--- src/rtl/timer_irq_ctrl.sv ---
// timer_irq_ctrl
//   Memory-mapped cycle timer with reload, sticky overflow status and a
//   three-state interrupt sequencer that drives the CPU irq input.
//
//   Register map (full 32-bit byte-address compare against BASE):
//     BASE+0x0  TH    reload value, R/W
//     BASE+0x4  TL    counter, R/W
//     BASE+0x8  TCON  bit0 EN (R/W), bit1 IE (R/W), bit2 ST (R, W1C)
//     BASE+0xC  OVC   overflow count, read-only, wraps
//
//   Ports:
//     clk        system clock, rising edge
//     reset      asynchronous, active-low reset
//     rd, wr     peripheral read / write strobes
//     addr       byte address
//     wdata      write data
//     rdata      combinational read data (0 unless rd and a decoded address)
//     pc_kernel  PC[31] of the current instruction
//     irq_taken  one-cycle pulse when the CPU vectors to the handler
//     irq        interrupt request
//     state      current sequencer state (IDLE=0, PEND=1, SERV=2)
//
//   Bus handshake: rd and wr are single-cycle qualifiers with no
//   backpressure; a write is accepted in the cycle wr=1 and takes effect at
//   the following rising edge, a read returns data combinationally in the
//   same cycle rd=1.
module timer_irq_ctrl #(
  parameter logic [31:0] BASE = 32'h4000_0000
) (
  input  logic        clk,
  input  logic        reset,
  input  logic        rd,
  input  logic        wr,
  input  logic [31:0] addr,
  input  logic [31:0] wdata,
  output logic [31:0] rdata,
  input  logic        pc_kernel,
  input  logic        irq_taken,
  output logic        irq,
  output logic [1:0]  state
);

  localparam logic [1:0] S_IDLE = 2'd0;
  localparam logic [1:0] S_PEND = 2'd1;
  localparam logic [1:0] S_SERV = 2'd2;

  logic [31:0] th;
  logic [31:0] tl;
  logic [31:0] ovc;
  logic        en;
  logic        ie;
  logic        st;
  logic [1:0]  s;
  logic [1:0]  s_next;

  logic wr_th;
  logic wr_tl;
  logic wr_tcon;
  logic tl_max;
  logic ovf;
  logic ovf_event;

  assign wr_th   = wr && (addr == BASE);
  assign wr_tl   = wr && (addr == BASE + 32'h4);
  assign wr_tcon = wr && (addr == BASE + 32'h8);
  assign tl_max  = (tl == 32'hFFFF_FFFF);

  // A write that clears EN in the overflow cycle cancels the overflow: no
  // reload and no status set, TL simply holds at all-ones.
  assign ovf = en && tl_max && !(wr_tcon && !wdata[0]);
  // A bus write to TL in the overflow cycle wins and also suppresses the
  // status/count side effects of that overflow.
  assign ovf_event = ovf && !wr_tl;

  always_ff @(posedge clk or negedge reset) begin
    if (!reset) begin
      th  <= '0;
      tl  <= '0;
      ovc <= '0;
      en  <= 1'b0;
      ie  <= 1'b0;
      st  <= 1'b0;
    end else begin
      if (wr_th) th <= wdata;

      // Reload uses the TH value from before this edge, so a TH write in
      // the overflow cycle only affects the next overflow.
      if (wr_tl)                 tl <= wdata;
      else if (ovf)              tl <= th;
      else if (en && !tl_max)    tl <= tl + 32'd1;

      if (wr_tcon) begin
        en <= wdata[0];
        ie <= wdata[1];
      end

      // A new overflow beats a simultaneous write-one-to-clear.
      if (ovf_event)                 st <= 1'b1;
      else if (wr_tcon && wdata[2])  st <= 1'b0;

      if (ovf_event) ovc <= ovc + 32'd1;
    end
  end

  always_comb begin
    s_next = s;
    case (s)
      S_IDLE: if (st && ie) s_next = S_PEND;
      S_PEND: begin
        if (irq_taken)       s_next = S_SERV;
        else if (!st || !ie) s_next = S_IDLE;
      end
      // Leave service only once the handler has acknowledged the status
      // and returned to user mode, so the request cannot re-enter.
      S_SERV: if (!st && !pc_kernel) s_next = S_IDLE;
      default: s_next = S_IDLE;
    endcase
  end

  always_ff @(posedge clk or negedge reset) begin
    if (!reset) s <= S_IDLE;
    else        s <= s_next;
  end

  // Kernel mode masks the request combinationally without dropping PEND.
  assign irq   = (s == S_PEND) && !pc_kernel;
  assign state = s;

  always_comb begin
    rdata = '0;
    if (rd) begin
      case (addr)
        BASE:          rdata = th;
        BASE + 32'h4:  rdata = tl;
        BASE + 32'h8:  rdata = {29'd0, st, ie, en};
        BASE + 32'hC:  rdata = ovc;
        default:       rdata = '0;
      endcase
    end
  end

endmodule

--- config.mk ---
export PLATFORM = ihp-sg13g2
export DESIGN_NAME = timer_irq_ctrl
export DESIGN_NICKNAME = d
export VERILOG_FILES = /design/src/rtl/timer_irq_ctrl.sv
export SDC_FILE = /design/constraint.sdc
export NUM_CORES = 1
export LEC_CHECK = 0
export BUFFER_PORTS_ARGS = -buffer_cell sg13g2_buf_2
export CORE_UTILIZATION = 52
export DETAILED_ROUTE_END_ITERATION = 12
export HOLD_SLACK_MARGIN = 0.05
export PLACE_DENSITY = 0.9
export SYNTH_ARGS = -nofsm -noshare
export SYNTH_HDL_FRONTEND = slang
export SYNTH_SLANG_ARGS = --single-unit
--- constraint.sdc ---
create_clock -name clk -period 1.65 [get_ports clk]
set_input_delay 0 -clock clk [delete_from_list [all_inputs] [get_ports clk]]
set_output_delay 0 -clock clk [all_outputs]
set_load 0.1 [all_outputs]
==> flow_summary.json, run 1 <==
{
  "antenna_found_initial": 0,
  "syn_avg_cell_area_um2": 16.2,
  "ir_drop_mv": 9.95,
  "drtIter0Drc": 1122,
  "postSynthCellCount": 698,
  "wl_um": 36400,
  "place_ws_ns": -0.00338,
  "final_area_mm2": 0.0151,
  "ant_nets": 0,
  "reg2reg_depth": 9,
  "num_tap_cells": 0,
  "drc": 0,
  "wl_metal4_um": 6240,
  "clock_latency_ns": 0.30,
  "hold-path-cell-count": 3,
  "h-tree-depth": 4,
  "num_antenna_cells": 0,
  "yosysWarnings": 1,
  "slew_violations": 0,
  "final_nets": 1038,
  "fin_skew_ns": 0.00352,
  "synthTopCellsByCount": "dfrbpq_1 (101), mux2_1 (70), nor2_1 (67), nand2_1 (49), a21oi_1 (44)",
  "fin_util": 0.714,
  "syn_nets": 768,
  "ys_ff_latch": 101,
  "io_pins": 105,
  "dieWidth_um": 183,
  "crit_cells": 9,
  "via_count": 7542,
  "grt_setup_unrepaired": "yes",
  "grt_pass1_wl_um": 48400,
  "path_max_fanout": 5,
  "start_util": 0.536,
  "cts_tree": "built",
  "num_rows": 38,
  "top_layer": "Metal5",
  "cts_sinks": 101,
  "drtPass1Iterations": 5,
  "slowest_stage": "or4_1",
  "path_buf_inv": 2,
  "numCtsBuffers": 17,
  "slowest_delay_ns": 0.27,
  "die_h_um": 183,
  "gp_congestion": 0.497,
  "cp-end-kind": "register",
  "startpoint_type": "register",
  "clkTransAtPathRegs_ns": 0.03,
  "grt_pass1_vias": 6578,
  "drv_fanout": 1,
  "hpwl_um": 22200,
  "p_per_area_mw_per_mm2": 385,
  "placed_area_mm2": 0.0132,
  "synth_top_cells_by_area": "dfrbpq_1 (44%), mux2_1 (11%), nor2_1 (4.3%), a22oi_1 (3.6%), a21oi_1 (3.5%)",
  "synth_ff_type": "dfrbpq_1",
  "wl_metal3_um": 13700,
  "grt_usage": 0.127,
  "grt_max_degree": 17,
  "critPathRequiredTime_ns": 1.82,
  "root_buffer": "buf_8",
  "viasPerCell": 7.72,
  "detail_route.wl_per_cell_um": 37.2,
  "power_leakage_nw": 530,
  "setup_violations": 47,
  "port-buffer-count": 104,
  "nFillCells": 792,
  "synth_most_common_cell": "dfrbpq_1",
  "yosys.area.top_type": "dfrbpq_1",
  "core_area_mm2": 0.0212,
  "clk_path_buf_depth": 2,
  "worstHoldPathType": "in -> reg",
  "synth.distinct_cells": 30,
  "tns_ns": -1.98,
  "yosysTopAreaCellShare": 0.436,
  "area_growth_pct": 33.3,
  "metal2_length_um": 16200,
  "setup_ws_ns": -0.138,
  "p_total_mw": 5.82,
  "grt_overflow": 0,
  "drive_above_1_share": 0.208,
  "worst_pin_slew_ns": 0.342,
  "violations": "fanout limit, setup timing",
  "fin_crit_sh": 1.08,
  "crit_type": "reg -> reg",
  "hold_viol": 0,
  "max_cap_violations": 0,
  "fin_crit_ns": 1.79,
  "outcome": "complete, but fails checks",
  "crit_arrival_ns": 1.96,
  "path_cells": "nand4_1 > or4_1 > or4_1 > buf_2 > a21oi_2 > buf_8 > a21oi_2 > o21ai_1 > and3_1",
  "cp_top_family": "simple AND/OR/NAND/NOR gates",
  "dieArea_mm2": 0.0334,
  "max_slew_margin": 0.864,
  "syn_area_mm2": 0.0113,
  "fmax_ghz": 0.559,
  "ys_seq_area_frac": 0.436
}
cells in the final DEF, fill, tap and decap left out, types with 5 or more instances in the layout:
cell type,count
a21o_1,5
a21oi_1,36
a21oi_2,8
a221oi_1,9
a22oi_1,38
and2_1,20
and3_1,9
and4_1,10
buf_1,124
buf_16,23
buf_2,119
buf_4,7
buf_8,12
dfrbpq_1,90
dfrbpq_2,11
dlygate4sd3_1,35
inv_1,34
mux2_1,70
nand2_1,46
nand2b_1,12
nand3_1,27
nand4_1,35
nor2_1,66
nor2b_1,8
nor3_1,14
nor3_2,7
nor4_1,17
nor4_2,5
o21ai_1,19
or2_1,5
xnor2_1,26
xor2_1,8
cell type report:
class,count,area [um2],area share
clock buffers,17,749,0.0496
clock inverters,11,59.9,0.00396
flip-flops and latches,101,4970,0.329
multi-input cells,522,5980,0.396
inverters,23,125,0.00828
repair buffers,303,3230,0.214
cell families (layout without fill, tap and decap cells):
| kind of cell | count (synthesis) | after routing | synth area share |
|---|---|---|---|
| xor gates and xnor gates | 34 | 34 | 0.0435 |
| AOI/OAI and AO/OA | 116 | 116 | 0.105 |
| muxes | 73 | 73 | 0.122 |
| DFF | 101 | 101 | 0.436 |
| and+or+nand+nor | 299 | 299 | 0.244 |
| buffers and inverters | 75 | 354 | 0.0491 |
through the flow:
step	instances	hold slack (ns)
2_1_floorplan	698	0.0759
3_3_place_gp	881	0.146
3_5_place_dp	881	0.155
4_1_cts	946	0.209
5_1_grt	977	0.254
6_report	977	0.247
sequential cells by signal, indices dropped and copies added, names as in the netlist:
| register | flops |
|---|---|
| th | 32 |
| st | 1 |
| state | 2 |
| tl | 32 |
| ie | 1 |
| en | 1 |
| ovc | 32 |
routing by layer:
metal / GRT usage / up-vias
Metal5: 0 / -
Metal4: 0.0226 / 47
Metal3: 0.175 / 855
Metal2: 0.331 / 3493
Metal1: - / 3147
path summary, 6_finish.rpt:
| check | start | endpoint | slack (ns) |
|---|---|---|---|
| max in group asynchronous | reset | ovc[1] | 0.63 |
| worst min register to register | ovc[31] | ovc[31] | 0.27 |
| worst max-delay path | tl[18] | tl[25] | -0.14 |
| worst max register to register | tl[18] | tl[25] | -0.14 |
| worst min-delay path | irq_taken | state[0] | 0.25 |
| min in group asynchronous | reset | tl[19] | 0.32 |
worst register-to-register path, delay by kind of cell (launching register included):
family	cells	stage delay, ns
buffers and inverters	2	0.23
AOI/OAI and AO/OA	3	0.36
DFF	1	0.19
and+or+nand+nor	4	0.88
where the power goes:
part	switching, mW	total [mW]	internal (mW)
sequential	0.00115	3.26	3.26
combinational	0.142	0.281	0.139
clock	0.813	2.29	1.47
total	0.957	5.82	4.87
what timing repair did:
item	in CTS	in global routing
setup endpoints to repair	6	62
setup buffers	2	32
hold endpoints to repair	71	0
hold buffers	35	0
gates resized for setup	3	56
pin swaps	1	36
(Power assumes the default switching activity.)
==> run 2, diff against run 1 <==
Settings changed: PLACE_DENSITY 0.9 to 0.84.
==> run 2 against run 1 <==
Effect of this change:
- the flow still finishes with violations (fanout limit, setup timing)
- wire length decreased by 17%
- core utilization unchanged
- worst setup slack improved by 0.091 ns
- first-iteration DRC count decreased by 59%
- cell count increased by 0.41%
- critical path depth increased by 1
- sequential power about the same
- combinational power decreased by 7.1%
- fmax increased by 5.4%
- via count decreased by 12%
- clock skew increased by 0.0028 ns
- highest routed layer unchanged
==> flow_summary.json, run 2 (synthesis results as in run 1) <==
{
  "fin_hold_ws_ns": 0.201,
  "num_antenna_cells": 0,
  "path_buf_inv": 3,
  "viasPerCell": 6.77,
  "p_per_area_mw_per_mm2": 381,
  "violations": "fanout limit, setup timing",
  "dieWidth_um": 183,
  "placed_area_mm2": 0.0134,
  "worstReg2RegEnd": "ovc[28]",
  "slew_violations": 0,
  "reg2reg_from": "tl[0]",
  "setup_violations": 13,
  "cts_tree": "built",
  "place_ws_ns": -0.0553,
  "startpoint_type": "register",
  "fin_crit_ns": 1.70,
  "clock_latency_ns": 0.30,
  "io_pins": 105,
  "cp_top_family": "simple AND/OR/NAND/NOR gates",
  "cp-end-kind": "register",
  "max_cap_violations": 0,
  "reg2reg_slack_ns": -0.05,
  "outcome": "complete, but fails checks",
  "setup_ws_ns": -0.0468,
  "numCtsBuffers": 17,
  "worstHoldPathType": "in -> reg",
  "path_max_fanout": 8,
  "final_area_mm2": 0.0151,
  "worst_pin_slew_ns": 0.309,
  "drc": 0,
  "path_cells": "and4_1 > nand4_1 > buf_1 > or4_1 > a21o_2 > nor4_2 > buf_2 > buf_1 > nand3_1 > xnor2_1",
  "hold-path-cell-count": 5,
  "cp_common_cell": "buf_1",
  "area_growth_pct": 33.3,
  "fin_util": 0.714,
  "slowest_stage": "and4_1",
  "reg_top3": "ovc (32), th (32), tl (32)",
  "fmax_ghz": 0.589,
  "dieArea_mm2": 0.0334,
  "hpwl_um": 22000,
  "num_tap_cells": 0,
  "die_h_um": 183,
  "clkTransAtPathRegs_ns": 0.03,
  "grt_pass1_wl_um": 44900,
  "start_util": 0.536,
  "gp_congestion": 0.528,
  "grt_usage": 0.118,
  "slowest_delay_ns": 0.21,
  "drtPass1Iterations": 4,
  "final_nets": 1042,
  "ant_nets": 0,
  "wl_um": 30100,
  "core_area_mm2": 0.0212,
  "clk_path_buf_depth": 2,
  "power_leakage_nw": 514,
  "port-buffer-count": 104,
  "hold_viol": 0,
  "via_count": 6641,
  "num_rows": 38,
  "detail_route.wl_per_cell_um": 30.7,
  "ir_drop_mv": 10.8,
  "reg2reg_depth": 10,
  "root_buffer": "buf_8",
  "grt_overflow": 0,
  "fin_crit_sh": 1.03,
  "cts_sinks": 101,
  "worstHoldStart": "wr",
  "antenna_found_initial": 0,
  "layout_commonest_cell": "buf_1",
  "critPathRequiredTime_ns": 1.83,
  "grt_setup_unrepaired": "yes",
  "h-tree-depth": 4,
  "drv_fanout": 1,
  "drtIter0Drc": 465,
  "holdPathEnd": "tl[26]",
  "p_total_mw": 5.75,
  "max_slew_margin": 0.877,
  "grt_max_degree": 17,
  "crit_arrival_ns": 1.88,
  "fin_skew_ns": 0.00632,
  "final_cell_mix": "buf_1 (134), buf_2 (114), dfrbpq_1 (94), mux2_1 (70), nor2_1 (64)",
  "crit_type": "reg -> reg",
  "grt_pass1_vias": 6425,
  "drive_above_1_share": 0.192
}
[run 2: cell types whose count changed in the layout (fill, tap and decap cells not counted), moves of 4 or more]
cell,delta
dfrbpq_1,+4
a21oi_2,-6
a21oi_1,+6
buf_1,+10
buf_2,-5
dfrbpq_2,-4
[run 2: per-layer routing]
metal	track usage	wire, um	vias up
Metal4	0.0150	2960	10
Metal5	0	92	-
Metal2	0.300	14900	3037
Metal3	0.174	12200	428
Metal1	-	-	3166
[run 2: final cells by class]
| cell class | count | area, um2 |
|---|---|---|
| flip-flops and latches | 101 | 4960 |
| repair buffers | 307 | 3260 |
| fillers | 873 | 6050 |
| inverters | 23 | 125 |
| clock inverters | 11 | 59.9 |
| multi-input cells | 522 | 5960 |
| clock buffers | 17 | 749 |
[run 2: worst min-delay path, stage by stage]
cell,delay (ns)
buf_2,0.08
nand3_1,0.04
buf_1,0.15
o21ai_1,0.08
a21oi_1,0.07
[run 2: what timing repair did]
item / in CTS / in global routing
setup buffers: 14 / 11
hold buffers: 35 / 0
endpoints found under the hold margin: 71 / 0
pin swaps: 8 / 21
setup endpoints to repair: 15 / 60
resized for setup: 4 / 31
gates cloned: 0 / 0
[run 2: power breakdown]
group / total (mW) / switching [mW] / internal, mW
Clock: 2.24 / 0.766 / 1.47
Sequential: 3.26 / 0.00106 / 3.26
Combinational: 0.261 / 0.125 / 0.135
[run 2: worst max path at each step]
stage	slack [ns]	depth (start not counted)	endpoint	start
after floorplan	-0.07	8	ovc[26]	tl[20]
after global placement	0.04	8	tl[14]	tl[3]
after detailed placement	-0.06	8	ovc[26]	tl[23]
after CTS	-0.0007	10	tl[18]	tl[1]
after global routing	-0.09	9	ovc[26]	tl[3]
final	-0.05	10	ovc[28]	tl[0]
[run 2: metrics by stage]
stage	TNS [ns]	instances
2_1_floorplan	-0.180	698
3_3_place_gp	0	893
3_5_place_dp	-0.379	893
4_1_cts	-0.000689	970
5_1_grt	-1.33	981
6_report	-0.294	981
==> run 3, diff against run 2 <==
Settings changed: CELL_PAD_IN_SITES_DETAIL_PLACEMENT set to 1, CELL_PAD_IN_SITES_GLOBAL_PLACEMENT set to 1, CORE_ASPECT_RATIO set to 0.5, CORE_UTILIZATION 52 to 35, PLACE_DENSITY 0.84 to 0.73.
==> run 3 against run 2 <==
Effect of this change:
- the run still ends with fanout limit, setup timing unresolved
- highest routed layer unchanged
- clock-buffer cell count up 4
- clock power up 2%
- sequential cell count unchanged
- critical endpoint is now ovc[29]
- combinational power hardly changed
- first-iteration DRC count is 4.9% lower
- wire length increased by 9.6%
- worst setup slack worse by 0.012 ns
- critical path depth decreased by 2
- core utilization is 23 points lower
- fmax shrank 0.68%
- largest power group unchanged
- cell count up 0.20%
- clock skew increased by 0.00076 ns
==> flow_summary.json, run 3 (synthesis results as in run 1) <==
{
  "outcome": "complete, but fails checks",
  "violations": "fanout limit, setup timing",
  "power_leakage_nw": 1040,
  "detail_route.wl_per_cell_um": 33.6,
  "worstHoldPathType": "in -> async",
  "antenna_found_initial": 0,
  "final_nets": 1040,
  "startpoint_type": "register",
  "max_slew_margin": 0.785,
  "max_cap_violations": 0,
  "cp-end-kind": "register",
  "layout_commonest_cell": "buf_1",
  "clk_path_buf_depth": 2,
  "nFillCells": 2175,
  "grt_usage": 0.0912,
  "tns_ns": -0.279,
  "num_tap_cells": 0,
  "fin_crit_ns": 1.71,
  "port-buffer-count": 104,
  "reg2reg_from": "tl[20]",
  "num_antenna_cells": 0,
  "worst_pin_slew_ns": 0.539,
  "stdcell_count": 983,
  "final_cell_mix": "buf_1 (132), buf_2 (112), dfrbpq_1 (95), mux2_1 (70), nor2_1 (62)",
  "path_max_fanout": 5,
  "crit_arrival_ns": 1.89,
  "grt_max_degree": 17,
  "reg_top3": "ovc (32), th (32), tl (32)",
  "num_rows": 33,
  "cts_tree": "built",
  "post-place-cells": 900,
  "slew_violations": 0,
  "cp_top_family": "simple AND/OR/NAND/NOR gates",
  "drtPass1Iterations": 7,
  "core_area_mm2": 0.0317,
  "wl_um": 33000,
  "clock_latency_ns": 0.30,
  "numCtsBuffers": 17,
  "ant_nets": 0,
  "hpwl_um": 25700,
  "h-tree-depth": 4,
  "ir_drop_mv": 8.68,
  "drtIter0Drc": 442,
  "grt_pass1_vias": 6655,
  "fin_skew_ns": 0.00708,
  "crit_start": "tl[20]",
  "cts_sinks": 101,
  "slowest_stage": "or4_1",
  "start_util": 0.358,
  "area_growth_pct": 34.5,
  "via_count": 6443,
  "setup_ws_ns": -0.0585,
  "fmax_ghz": 0.585,
  "clkTransAtPathRegs_ns": 0.03,
  "drc": 0,
  "fin_crit_sh": 1.04,
  "io_pins": 105,
  "drive_above_1_share": 0.197,
  "dieArea_mm2": 0.0470,
  "regArea_mm2": 0.00496,
  "fin_util": 0.481,
  "path_cells": "nand4_1 > or4_1 > or4_1 > a21o_2 > nor4_2 > buf_1 > nand4_1 > xnor2_1",
  "root_buffer": "buf_8",
  "critPathRequiredTime_ns": 1.83,
  "path_buf_inv": 1,
  "grt_overflow": 0,
  "setup_violations": 10,
  "grt_pass1_wl_um": 49300,
  "crit_type": "reg -> reg",
  "gp_congestion": 0.567,
  "hold_viol": 0,
  "multi_input_area_mm2": 0.00596,
  "drv_fanout": 1,
  "p_per_area_mw_per_mm2": 381,
  "grt_setup_unrepaired": "yes",
  "viasPerCell": 6.55,
  "slowest_delay_ns": 0.25,
  "dieWidth_um": 290,
  "die_h_um": 162
}
run 3: routing by layer:
layer   GRT usage  vias up  routed length [um]
Metal5          0        -                  52
Metal4   0.000752       11                 939
Metal3      0.144      177               14600
Metal1          -     3171                   -
Metal2      0.230     3084               17500
run 3: layout make-up:
| type | instances | share of cell area |
|---|---|---|
| clock buffer | 21 | 0.0510 |
| clock inverter | 11 | 0.00393 |
| inverter | 23 | 0.00821 |
| multi-input combinational | 522 | 0.391 |
| sequential | 101 | 0.325 |
| timing repair buffer | 305 | 0.221 |
run 3: path summary, 6_finish.rpt:
path	end	cells past startpoint	slack [ns]
max	ovc[29]	8	-0.06
min	ovc[30]	2	0.07
max reg2reg	ovc[29]	8	-0.06
min reg2reg	ovc[4]	1	0.30
max in group asynchronous	tl[1]	4	1.10
min in group clk	th[15]	5	0.20
run 3: what timing repair did:
item | CTS | global route
pin swaps | 7 | 19
gates resized for setup | 7 | 26
hold endpoints to repair | 68 | 0
setup endpoints to repair | 17 | 49
hold buffers | 34 | 0
setup buffers | 9 | 14
run 3: power by group:
part | internal, mW | switching, mW | total (mW)
Combinational | 0.135 | 0.128 | 0.264
Sequential | 3.25 | 0.00109 | 3.26
Clock | 1.50 | 0.783 | 2.28
Total | 4.89 | 0.912 | 5.80
run 3: worst register-to-register path, delay by kind of cell, from the launching register on:
family,cells,stage delay [ns]
AND/OR/NAND/NOR,5,0.97
flip-flops,1,0.19
AO/OA/AOI/OAI,1,0.18
buffers and inverters,1,0.13
XOR/XNOR,1,0.12
run 3: per-stage QoR:
stage          area (um2)  power, mW  setup slack, ns  hold WS, ns
4_1_cts             15100       5.81          -0.0319       0.0525
5_1_grt             15300       5.93           -0.102       0.0536
2_1_floorplan       11400       3.36          -0.0660       0.0759
6_report            15300       5.80          -0.0585       0.0675
3_5_place_dp        13600       3.50          -0.0950        0.156
3_3_place_gp        13600       3.49           0.0196        0.149
